--- src/rtl/countdown_ctrl.sv ---
// countdown_ctrl: keypad entry, validation and sequencing for the MM:SS BCD countdown chain.
// Drives the chain's shared load/clear/enable controls and a tick-timed done alarm at 00:00.
module countdown_ctrl #(
  parameter int ALARM_TICKS = 10
) (
  input  logic        i_clk,
  input  logic        i_clr,
  input  logic        i_tick,
  input  logic        i_key_valid,
  input  logic [3:0]  i_key,
  input  logic        i_start,
  input  logic        i_stop,
  input  logic        i_cancel,
  input  logic        i_cnt_zero,
  output logic [15:0] o_digits,
  output logic        o_cnt_loadn,
  output logic        o_cnt_clrn,
  output logic        o_cnt_en,
  output logic        o_running,
  output logic        o_done,
  output logic        o_err
);

  localparam int AW = ($clog2(ALARM_TICKS + 1) > 4) ? $clog2(ALARM_TICKS + 1) : 4;
  localparam logic [AW-1:0] ALARM_LOAD = AW'(ALARM_TICKS);
  localparam logic [AW-1:0] ALARM_ONE  = AW'(1);
  localparam logic [AW-1:0] ALARM_ZERO = AW'(0);

  typedef enum logic [2:0] {
    S_IDLE  = 3'd0,
    S_ENTRY = 3'd1,
    S_LOAD  = 3'd2,
    S_RUN   = 3'd3,
    S_PAUSE = 3'd4,
    S_DONE  = 3'd5
  } state_t;

  state_t        r_state, w_state_nxt;
  logic [15:0]   r_digits, w_digits_nxt;
  logic [AW-1:0] r_alarm, w_alarm_nxt;
  logic          r_loadn, w_loadn_nxt;
  logic          r_clrn, w_clrn_nxt;
  logic          r_err, w_err_nxt;
  logic          r_running, r_done;
  logic          w_is_digit, w_entry_ok;

  assign w_is_digit = i_key_valid && (i_key <= 4'd9);
  // A valid entry is non-zero and has a seconds-tens digit the mod-6 counter can hold.
  assign w_entry_ok = (r_digits != 16'd0) && (r_digits[7:4] <= 4'd5);

  // Next-state, entry register, alarm counter and registered control decode.
  always_comb begin
    w_state_nxt  = r_state;
    w_digits_nxt = r_digits;
    w_alarm_nxt  = r_alarm;
    w_loadn_nxt  = 1'b1;
    w_clrn_nxt   = 1'b1;
    w_err_nxt    = 1'b0;
    case (r_state)
      S_IDLE: begin
        if (w_is_digit) begin
          w_digits_nxt = {r_digits[11:0], i_key};
          w_state_nxt  = S_ENTRY;
        end else begin
          w_state_nxt = S_IDLE;
        end
      end
      S_ENTRY: begin
        if (i_cancel) begin
          w_digits_nxt = 16'd0;
          w_clrn_nxt   = 1'b0;
          w_state_nxt  = S_IDLE;
        end else if (i_start) begin
          if (w_entry_ok) begin
            w_loadn_nxt = 1'b0;
            w_state_nxt = S_LOAD;
          end else begin
            w_err_nxt = 1'b1;
          end
        end else if (w_is_digit) begin
          w_digits_nxt = {r_digits[11:0], i_key};
        end else begin
          w_state_nxt = S_ENTRY;
        end
      end
      S_LOAD: begin
        w_state_nxt = S_RUN;
      end
      S_RUN: begin
        if (i_cancel) begin
          w_digits_nxt = 16'd0;
          w_clrn_nxt   = 1'b0;
          w_state_nxt  = S_IDLE;
        end else if (i_stop) begin
          w_state_nxt = S_PAUSE;
        end else if (i_cnt_zero) begin
          w_alarm_nxt = ALARM_LOAD;
          w_state_nxt = S_DONE;
        end else begin
          w_state_nxt = S_RUN;
        end
      end
      S_PAUSE: begin
        if (i_cancel) begin
          w_digits_nxt = 16'd0;
          w_clrn_nxt   = 1'b0;
          w_state_nxt  = S_IDLE;
        end else if (i_start) begin
          w_state_nxt = S_RUN;
        end else begin
          w_state_nxt = S_PAUSE;
        end
      end
      S_DONE: begin
        // Any acknowledge ends the alarm; the key that does so is swallowed.
        if (i_cancel || i_start || i_key_valid) begin
          w_digits_nxt = 16'd0;
          w_alarm_nxt  = ALARM_ZERO;
          w_state_nxt  = S_IDLE;
        end else if (i_tick) begin
          if (r_alarm <= ALARM_ONE) begin
            w_digits_nxt = 16'd0;
            w_alarm_nxt  = ALARM_ZERO;
            w_state_nxt  = S_IDLE;
          end else begin
            w_alarm_nxt = r_alarm - ALARM_ONE;
          end
        end else if (r_alarm == ALARM_ZERO) begin
          w_digits_nxt = 16'd0;
          w_state_nxt  = S_IDLE;
        end else begin
          w_state_nxt = S_DONE;
        end
      end
      default: begin
        w_state_nxt = S_IDLE;
      end
    endcase
  end

  // State and registered outputs; reset holds the counter chain cleared.
  always_ff @(posedge i_clk or posedge i_clr) begin
    if (i_clr) begin
      r_state   <= S_IDLE;
      r_digits  <= 16'd0;
      r_alarm   <= ALARM_ZERO;
      r_loadn   <= 1'b1;
      r_clrn    <= 1'b0;
      r_err     <= 1'b0;
      r_running <= 1'b0;
      r_done    <= 1'b0;
    end else begin
      r_state   <= w_state_nxt;
      r_digits  <= w_digits_nxt;
      r_alarm   <= w_alarm_nxt;
      r_loadn   <= w_loadn_nxt;
      r_clrn    <= w_clrn_nxt;
      r_err     <= w_err_nxt;
      r_running <= (w_state_nxt == S_RUN);
      r_done    <= (w_state_nxt == S_DONE);
    end
  end

  // Never enable at 00:00 so the chain cannot wrap; stop/cancel win over a same-cycle tick.
  assign o_cnt_en    = (r_state == S_RUN) && i_tick && !i_cnt_zero && !i_stop && !i_cancel;
  assign o_digits    = r_digits;
  assign o_cnt_loadn = r_loadn;
  assign o_cnt_clrn  = r_clrn;
  assign o_running   = r_running;
  assign o_done      = r_done;
  assign o_err       = r_err;

endmodule

--- config.mk ---
export PLATFORM = ihp-sg13g2
export DESIGN_NAME = countdown_ctrl
export DESIGN_NICKNAME = d
export VERILOG_FILES = /design/src/rtl/countdown_ctrl.sv
export SDC_FILE = /design/constraint.sdc
export NUM_CORES = 1
export LEC_CHECK = 0
export ABC_AREA = 0
export BUFFER_PORTS_ARGS = -buffer_cell sg13g2_buf_2
export CAP_MARGIN = 25
export CELL_PAD_IN_SITES_DETAIL_PLACEMENT = 1
export CELL_PAD_IN_SITES_GLOBAL_PLACEMENT = 1
export CORE_MARGIN = 20
export CORE_UTILIZATION = 43
export DETAILED_ROUTE_END_ITERATION = 7
export PLACE_DENSITY = 0.79
export SETUP_SLACK_MARGIN = 0.5
export SLEW_MARGIN = 25
export SYNTH_ARGS = -nofsm -noshare
export SYNTH_HDL_FRONTEND = slang
export SYNTH_SLANG_ARGS = --single-unit
--- constraint.sdc ---
create_clock -name i_clk -period 1.5 [get_ports i_clk]
set_input_delay 0.225 -clock i_clk [delete_from_list [all_inputs] [get_ports i_clk]]
set_output_delay 0.225 -clock i_clk [all_outputs]
set_load 0.05 [all_outputs]
# Word level (Yosys, flattened, before mapping)

Cells that the tools add are included.

Flip-flop bits (word level): 28
Word-level logic and storage cells: 87
Bits of input ports: 12
Output and inout port bits: 22

Magnitude comparators: 3
Add/sub/neg operators: 1
Multiplexer cells: 40
Equal/unequal tests: 15
Reduce and logical (&&, ||, !) cells: 20

Operators with widths:

| operator              | count |
|---|---|
| $mux W16              | 8 |
| $pmux W16 S4          | 1 |
| $mux W3               | 13 |
| $mux W4               | 6 |
| $pmux W3 S6           | 1 |
| $reduce_bool A16 Y1   | 1 |
| $mux W1               | 10 |
| $reduce_and A5 Y1     | 2 |
| $eq A3 B2 Y1 const B  | 3 |
| $eq A3 B3 Y1 const B  | 3 |
| $ne A4 B4 Y1 const B  | 2 |
| $pmux W4 S2           | 1 |
| $logic_and A1 B1 Y1   | 6 |
| $ne A2 B2 Y1 const B  | 3 |
| $ne A3 B3 Y1 const B  | 2 |
| $le A4 B1 Y1 const B  | 1 |
| $le A4 B3 Y1 const B  | 1 |
| $le A4 B4 Y1 const B  | 1 |
| $logic_not A4 Y1      | 1 |
| $reduce_bool A4 Y1    | 1 |
| $sub A4 B1 Y4 const B | 1 |
| $eq A3 B1 Y1 const B  | 1 |
| $logic_not A1 Y1      | 3 |
| $logic_not A3 Y1      | 1 |
| 5 further kinds       | 6 |

# Depth between registers and ports, before layout

Gate-level depths: netlist of run 1.

Word-level depth: 7
Mapped depth: 9
Gate-level depth less buffers: 5

# Worst setup path after synthesis of run 1

Ideal clock, no wire load.

Kind: in2reg
From: input i_cancel
To: register r_digits[6], in the netlist o_digits[6]
Required time: 1373 ps
Buffers on the path: 4
Data arrival time: 1035 ps
Setup slack: 338 ps
Stages on the path: 9
Setup time: 127 ps
Cell sequence: buf_4 -> nor3_2 -> nand2b_2 -> or2_1 -> buf_4 -> and3_1 -> buf_4 -> buf_8 -> o21ai_1

Longest elaborated chain between the ends: 4
Elaborated cells between the ends (all ways): 10
Classes of those cells: 4 x eq/ne; 3 x mux; 3 x reduce/logical

Ends and longest elaborated chain:

| element                                                            | RTL line | source |
|---|---|---|
| start, declared                                                    | 13       | `input logic i_cancel,` |
| $logic_or A1 B1 Y1 (2 in a row)                                    | 116      | `if (i_cancel \|\| i_start \|\| i_key_valid) begin` |
| $ne A4 B4 Y1 (no source line) or $mux W16 (tied branches)          | n/a      |  |
| $reduce_and A5 Y1 (no source line) or $pmux W16 S4 (tied branches) | n/a      |  |
| end signal, assigned                                               | 154      | `r_digits <= w_digits_nxt;` |
| end, declared                                                      | 39       | `logic [15:0] r_digits, w_digits_nxt;` |

Several ways; a longest one is shown, not always the timed one.
A chain may end at the register's enable or synchronous reset.

# Final worst setup path of run 1

From: register r_state[2]
To: register r_digits[10], in the netlist o_digits[10]

Longest elaborated chain between the ends: 4
Elaborated cells between the ends (all ways): 13
Classes of those cells: 8 x eq/ne; 1 x mux; 4 x reduce/logical

Ends and longest elaborated chain:

| element                                                             | RTL line | source |
|---|---|---|
| start, declared                                                     | 38       | `state_t r_state, w_state_nxt;` |
| start signal, assigned                                              | 153      | `r_state <= w_state_nxt;` |
| $eq A3 B2 Y1 or $eq A3 B3 Y1 (tied branches)                        | 59       | `case (r_state)` |
| $reduce_or A2 Y1 (no source line)                                   | n/a      |  |
| $ne A2 B1 Y1 (no source line) or $reduce_bool A4 Y1 (tied branches) | n/a      |  |
| $reduce_and A5 Y1 (no source line)                                  | n/a      |  |

Several ways; a longest one is shown, not always the timed one.

==> flow_summary_export.csv, run 1 <==
group,metric,value,unit
outcome,status,"finished, final reports clean",
layout,instances_no_fill,246,
critical_path,crit_type,"reg2reg",
route,wirelength,6910,um
logic_synthesis,synth_area,0.00269,mm2
logic_synthesis,synth_common_cells,"dfrbpq_1 (28), o21ai_1 (26), inv_1 (24)",
route,drc,0,
global_routing,antenna_found_initial,0,
route,dr.first_iter.drc_count,109,
logic_synthesis,synthCells,173,
timing,maxSlewViolCount,0,
route,metal2_length,3960,um
critical_path,cp_max_fo,8,
place,place_inst,212,
timing,fin_crit_sh,81.3,%
critical_path,cp-start-kind,"flop",
timing,tightestPinTransition,0.245,ns
critical_path,cp_data_arrival_time,1.27,ns
layout,nets,260,
die,die-area,0.0142,mm2
timing,final-setup-viol-count,0,
logic_synthesis,synth_seq_area_share,51.0,%
clock_tree,cts_buffers,5,
power_and_ir_drop,power_leakage,147,nW
logic_synthesis,synth.most_common_cell,"dfrbpq_1",
critical_path,reg2reg_from,"r_state[2]$_DFF_PP0_",
timing,rsz0062_at_grt,"true",
global_routing,grt_remaining_overflow,0,
die,fp.coreArea,0.00595,mm2
clock_tree,cts_root_buf,"buf_4",
place,port_buffers,33,
route,firstDrtPassIters,4,
clock_tree,cts_hold_buf,0,
worst_hold_path,min_path_type,"in2reg",
logic_synthesis,synthesis.nets,185,
logic_synthesis,postSynthRegisterBits,28,
route,ant_nets,0,
route,wl_metal4,219,um
clock_tree,cts_max_path_buffers,2,
timing,post-route-min-period,1.22,ns
die,die_x,119,um
logic_synthesis,yosys.area.top_type_share,51.0,%
die,taps,0,
route,avgViaCountPerCell,6.18,
global_routing,grt_pass1_wl,9750,um
timing,drv_fanout,0,
timing,fin_ws,0.280,ns
logic_synthesis,synth_ff_type,"dfrbpq_1",
clock_tree,clkTransAtPathRegs,0.05,ns
layout,drive_above_1_share,28.9,%
place,gp_congestion,0.513,
layout,area_growth,28.5,%
clock_tree,clk_latency,0.20,ns
logic_synthesis,synth.avg_cell_area,15.6,um2
clock_tree,h-tree-depth,2,
place,dp_hpwl,4670,um
route,vias,1520,
timing,fmax,820,MHz
logic_synthesis,synth_top_cells_by_area,"dfrbpq_1 (51%), o21ai_1 (8.8%), nand4_1 (6.5%), inv_1 (4.9%), nor2_1 (2.7%)",
worst_hold_path,hold_end,"o_digits[2]$_DFFE_PP0P_",
timing,whs,0.212,ns
power_and_ir_drop,pwr_density_cell,843,mW/mm2
global_routing,grt_use_total,6.23,%
place,pre_cts_ws,0.148,ns
timing,hold_viol,0,
worst_hold_path,whs_path_depth,3,
logic_synthesis,synth_top_area_cell,"dfrbpq_1",
timing,final.setup.tns,0,ns
critical_path,critical_path_required,1.55,ns
critical_path,r2r_cells,8,
timing,max_slew_margin,90.2,%
die,top_level_ports,34,
die,start_util,45.2,%
layout,antenna_cells,0,
route,dr_wl_metal3,2730,um
run,max_cap_viol_count,0,
logic_synthesis,synth_cell_types,26,
die,die_h,119,um
critical_path,reg2reg_slack,0.28,ns
clock_tree,cts_tree,"built",
critical_path,crit_path_end_kind,"flop",
timing,fin_worst_skew,0.00878,ns
die,rows,20,
logic_synthesis,yosysWarnings,1,
clock_tree,cts.sinks,28,
global_routing,grt_max_degree,9,
power_and_ir_drop,ir_worst_vdd,8060,uV
critical_path,r2r-end,"o_digits[10]$_DFFE_PP0P_",
global_routing,grt_pass1_vias,1481,
route,wire_per_inst,28.1,um
worst_hold_path,hp-start,"i_key[2]",
## kinds of logic (layout without fill, tap and decap cells)
family	count (synthesis)	count (layout)	share of synthesized area [%]
AND/OR/NAND/NOR	76	76	27.0
AO/OA/AOI/OAI	36	36	12.6
flip-flops	28	28	51.0
buffers and inverters	33	106	9.37
## sequential cells by signal, indices dropped and copies added (netlist names)
signal / flops
o_cnt_loadn: 1
o_cnt_clrn: 1
r_state: 3
o_running: 1
o_err: 1
r_alarm: 4
o_done: 1
o_digits: 16
## how the worst max path moves through the flow
| stage | from | cells past startpoint | endpoint | slack, ns |
|---|---|---|---|---|
| final | r_state[2]$_DFF_PP0_ | 8 | o_digits[10]$_DFFE_PP0P_ | 0.28 |
| after global placement | i_cancel | 8 | o_digits[13]$_DFFE_PP0P_ | 0.19 |
| after detailed placement | i_cancel | 8 | o_digits[10]$_DFFE_PP0P_ | 0.15 |
| after CTS | r_state[0]$_DFF_PP0_ | 5 | o_cnt_en | 0.30 |
| after global routing | r_state[2]$_DFF_PP0_ | 8 | o_digits[10]$_DFFE_PP0P_ | 0.21 |
| after floorplan | i_cancel | 9 | o_digits[6]$_DFFE_PP0P_ | 0.37 |
## power by group
part	switching [mW]	internal, mW	total, mW
clock	0.154	0.124	0.278
sequential	0.144	1.31	1.45
combinational	0.716	0.468	1.18
total	1.01	1.90	2.91
## per-stage QoR
step / utilization [%] / area, um2 / power (mW)
2_1_floorplan: - / 2700 / 2.16
3_3_place_gp: 50.8 / 3020 / 2.41
3_5_place_dp: 50.8 / 3020 / 2.45
4_1_cts: 54.8 / 3260 / 2.79
5_1_grt: 58.1 / 3460 / 3.04
6_report: 58.1 / 3460 / 2.91
## final cells by class
| class | instances | area, um2 |
|---|---|---|
| repair buffers | 77 | 746 |
| inverters | 24 | 131 |
| fillers | 425 | 2490 |
| multi-input cells | 112 | 1130 |
| clock buffers | 5 | 72.6 |
| flip-flops and latches | 28 | 1380 |
## routing by layer
metal   share of wire (%)  vias to the layer above  GRT usage, %
Metal3                 39                       33          8.97
Metal1                  -                      764             -
Metal5              0.014                        -             0
Metal4                3.2                        2         0.171
Metal2                 57                      721          16.9
## layout by cell type (no fill, tap or decap), types with 3 or more instances in the layout
cell type,Yosys,final
o21ai_1,26,26
nor2b_1,8,7
nor3_1,7,4
buf_1,3,30
nor4_1,5,3
nor3_2,1,4
a21oi_1,6,5
dfrbpq_2,0,3
buf_2,1,40
buf_8,2,7
nand2b_1,7,7
buf_4,3,5
or2_1,6,5
nor2_1,10,8
nand2_1,5,5
dfrbpq_1,28,25
nand4_1,16,16
inv_1,24,24
## critical path, cell delays in order, from the launching register on
cell      delay [ns]
dfrbpq_2        0.23
buf_8           0.09
or2_1           0.13
a21oi_2         0.08
buf_1           0.10
nand2_1         0.06
and3_2          0.15
buf_8           0.10
o21ai_1         0.13
## repair_timing
action                     CTS  global route
setup buffers               13            16
pin swaps                    9            10
resized for setup           18            12
setup endpoints to repair   23            25
No activity file was read; power rests on OpenSTA's default activity.
==> inputs of run 2 (changes only) <==
==> constraint.sdc (replaced) <==
create_clock -name i_clk -period 1.2 [get_ports i_clk]
set_input_delay 0.18 -clock i_clk [delete_from_list [all_inputs] [get_ports i_clk]]
set_output_delay 0.18 -clock i_clk [all_outputs]
set_load 0.05 [all_outputs]
==> flow_summary_export.csv, run 2 (same netlist as run 1, synthesis figures left out) <==
group,metric,value,unit
place,gp_congestion,0.482,
global_routing,grt_remaining_overflow,0,
global_routing,grt_pass1_wl,11400,um
worst_hold_path,hp-start,"i_key[0]",
layout,largest_reg_flops,16,
layout,layout.cells.most_common,"buf_1",
layout,instances_no_fill,263,
global_routing,grt_max_degree,9,
die,top_level_ports,34,
route,avgViaCountPerCell,6.65,
timing,final.setup.tns,-0.613,ns
timing,rsz0062_at_grt,"true",
outcome,violations,"negative setup slack",
critical_path,r2r_cells,10,
worst_hold_path,hold_end,"o_digits[0]$_DFFE_PP0P_",
power_and_ir_drop,power_leakage,124,nW
critical_path,critical_path_required,1.28,ns
run,max_cap_viol_count,0,
critical_path,reg2reg_from,"r_state[0]$_DFF_PP0_",
route,vias,1748,
place,dp_hpwl,4830,um
timing,max_slew_margin,88.7,%
timing,fmax,766,MHz
timing,final-setup-viol-count,19,
route,ant_nets,0,
global_routing,antenna_found_initial,0,
layout,antenna_cells,0,
route,wirelength,8360,um
route,firstDrtPassIters,4,
place,port_buffers,33,
die,fp.coreArea,0.00595,mm2
clock_tree,clk_latency,0.21,ns
critical_path,crit_start,"r_state[0]$_DFF_PP0_",
route,dr_wl_metal3,3070,um
die,start_util,45.2,%
route,drc,0,
clock_tree,h-tree-depth,2,
layout,drive_above_1_share,41.8,%
clock_tree,cts_root_buf,"buf_4",
route,wl_metal4,447,um
critical_path,r2r-end,"r_state[1]$_DFF_PP0_",
timing,fin_ws,-0.105,ns
route,dr.first_iter.drc_count,98,
layout,nets,274,
clock_tree,cts_max_path_buffers,2,
timing,tightestPinTransition,0.284,ns
timing,fin_crit_sh,109,%
global_routing,grt_use_total,7.29,%
route,wire_per_inst,31.8,um
layout,area_growth,51.2,%
route,routed.top_layer,"Metal4",
power_and_ir_drop,ir_worst_vdd,6630,uV
critical_path,crit_path_end_kind,"flop",
timing,fin_worst_skew,0.0157,ns
die,rows,20,
die,taps,0,
die,die_x,119,um
clock_tree,clkTransAtPathRegs,0.05,ns
critical_path,cp_data_arrival_time,1.39,ns
critical_path,cp-start-kind,"flop",
clock_tree,cts.sinks,28,
power_and_ir_drop,pwr_density_cell,1060,mW/mm2
clock_tree,cts_tree,"built",
outcome,status,"complete, but fails checks",
clock_tree,cts_buffers,5,
worst_hold_path,whs_path_depth,3,
timing,drv_fanout,0,
place,place_inst,220,
critical_path,crit_type,"reg2reg",
die,die_h,119,um
critical_path,reg2reg_slack,-0.11,ns
die,die-area,0.0142,mm2
layout,mostFrequentLayoutCells,"buf_1 (37), buf_8 (32), o21ai_1 (26), dfrbpq_2 (24)",
place,pre_cts_ws,-0.00304,ns
timing,hold_viol,0,
critical_path,cp_max_fo,4,
worst_hold_path,min_path_type,"in2reg",
global_routing,grt_pass1_vias,1629,
route,metal2_length,4840,um
timing,post-route-min-period,1.31,ns
timing,maxSlewViolCount,0,
## run 2: worst max path at each step
stage / endpoint / depth (start not counted) / slack [ns]
4_1_cts: o_cnt_en / 5 / 0.04
3_5_place_dp: o_digits[1]$_DFFE_PP0P_ / 7 / -0.003
5_1_grt: o_digits[7]$_DFFE_PP0P_ / 9 / -0.18
6_report: r_state[1]$_DFF_PP0_ / 10 / -0.11
3_3_place_gp: o_digits[15]$_DFFE_PP0P_ / 6 / 0.07
2_1_floorplan: o_digits[7]$_DFFE_PP0P_ / 9 / 0.07
## run 2: power breakdown
group / total, mW / switching [mW] / internal (mW)
Sequential: 1.91 / 0.237 / 1.67
Clock: 0.393 / 0.211 / 0.183
Combinational: 2.01 / 1.01 / 1.01
## run 2: repair_timing
action / 4_1_cts / 5_1_grt
pin swaps: 27 / 11
endpoints found under the setup margin: 50 / 50
hold buffers: 0 / 0
resized for setup: 72 / 19
hold endpoints to repair: 0 / 0
setup buffers: 23 / 12
## run 2: layer usage
layer   up-vias  GRT usage [%]
Metal4        0          0.547
Metal1      788              -
Metal5        -              0
Metal2      889           21.1
Metal3       71           9.25
## run 2: per-stage QoR
step	hold slack (ns)	util (%)	power, mW	area, um2
5_1_grt	0.144	68.4	4.48	4070
2_1_floorplan	0.281	-	2.76	2820
6_report	0.158	68.4	4.31	4070
3_5_place_dp	0.305	53.2	3.11	3160
3_3_place_gp	0.302	53.2	3.07	3160
4_1_cts	0.150	64.7	4.02	3850
## run 2: area by class of cell
type | instances | area [um2]
multi-input cells | 112 | 1180
clock buffers | 8 | 94.3
flip-flops and latches | 28 | 1420
repair buffers | 91 | 1240
inverters | 24 | 134
fillers | 376 | 1880
## run 2: critical path, cell delays in order, from the launching register on
cell      delay, ns
dfrbpq_2       0.22
nor2b_2        0.14
nand2b_1       0.12
nor3_2         0.16
buf_1          0.12
buf_1          0.08
buf_1          0.08
buf_1          0.08
buf_1          0.07
or2_1          0.08
or2_1          0.06
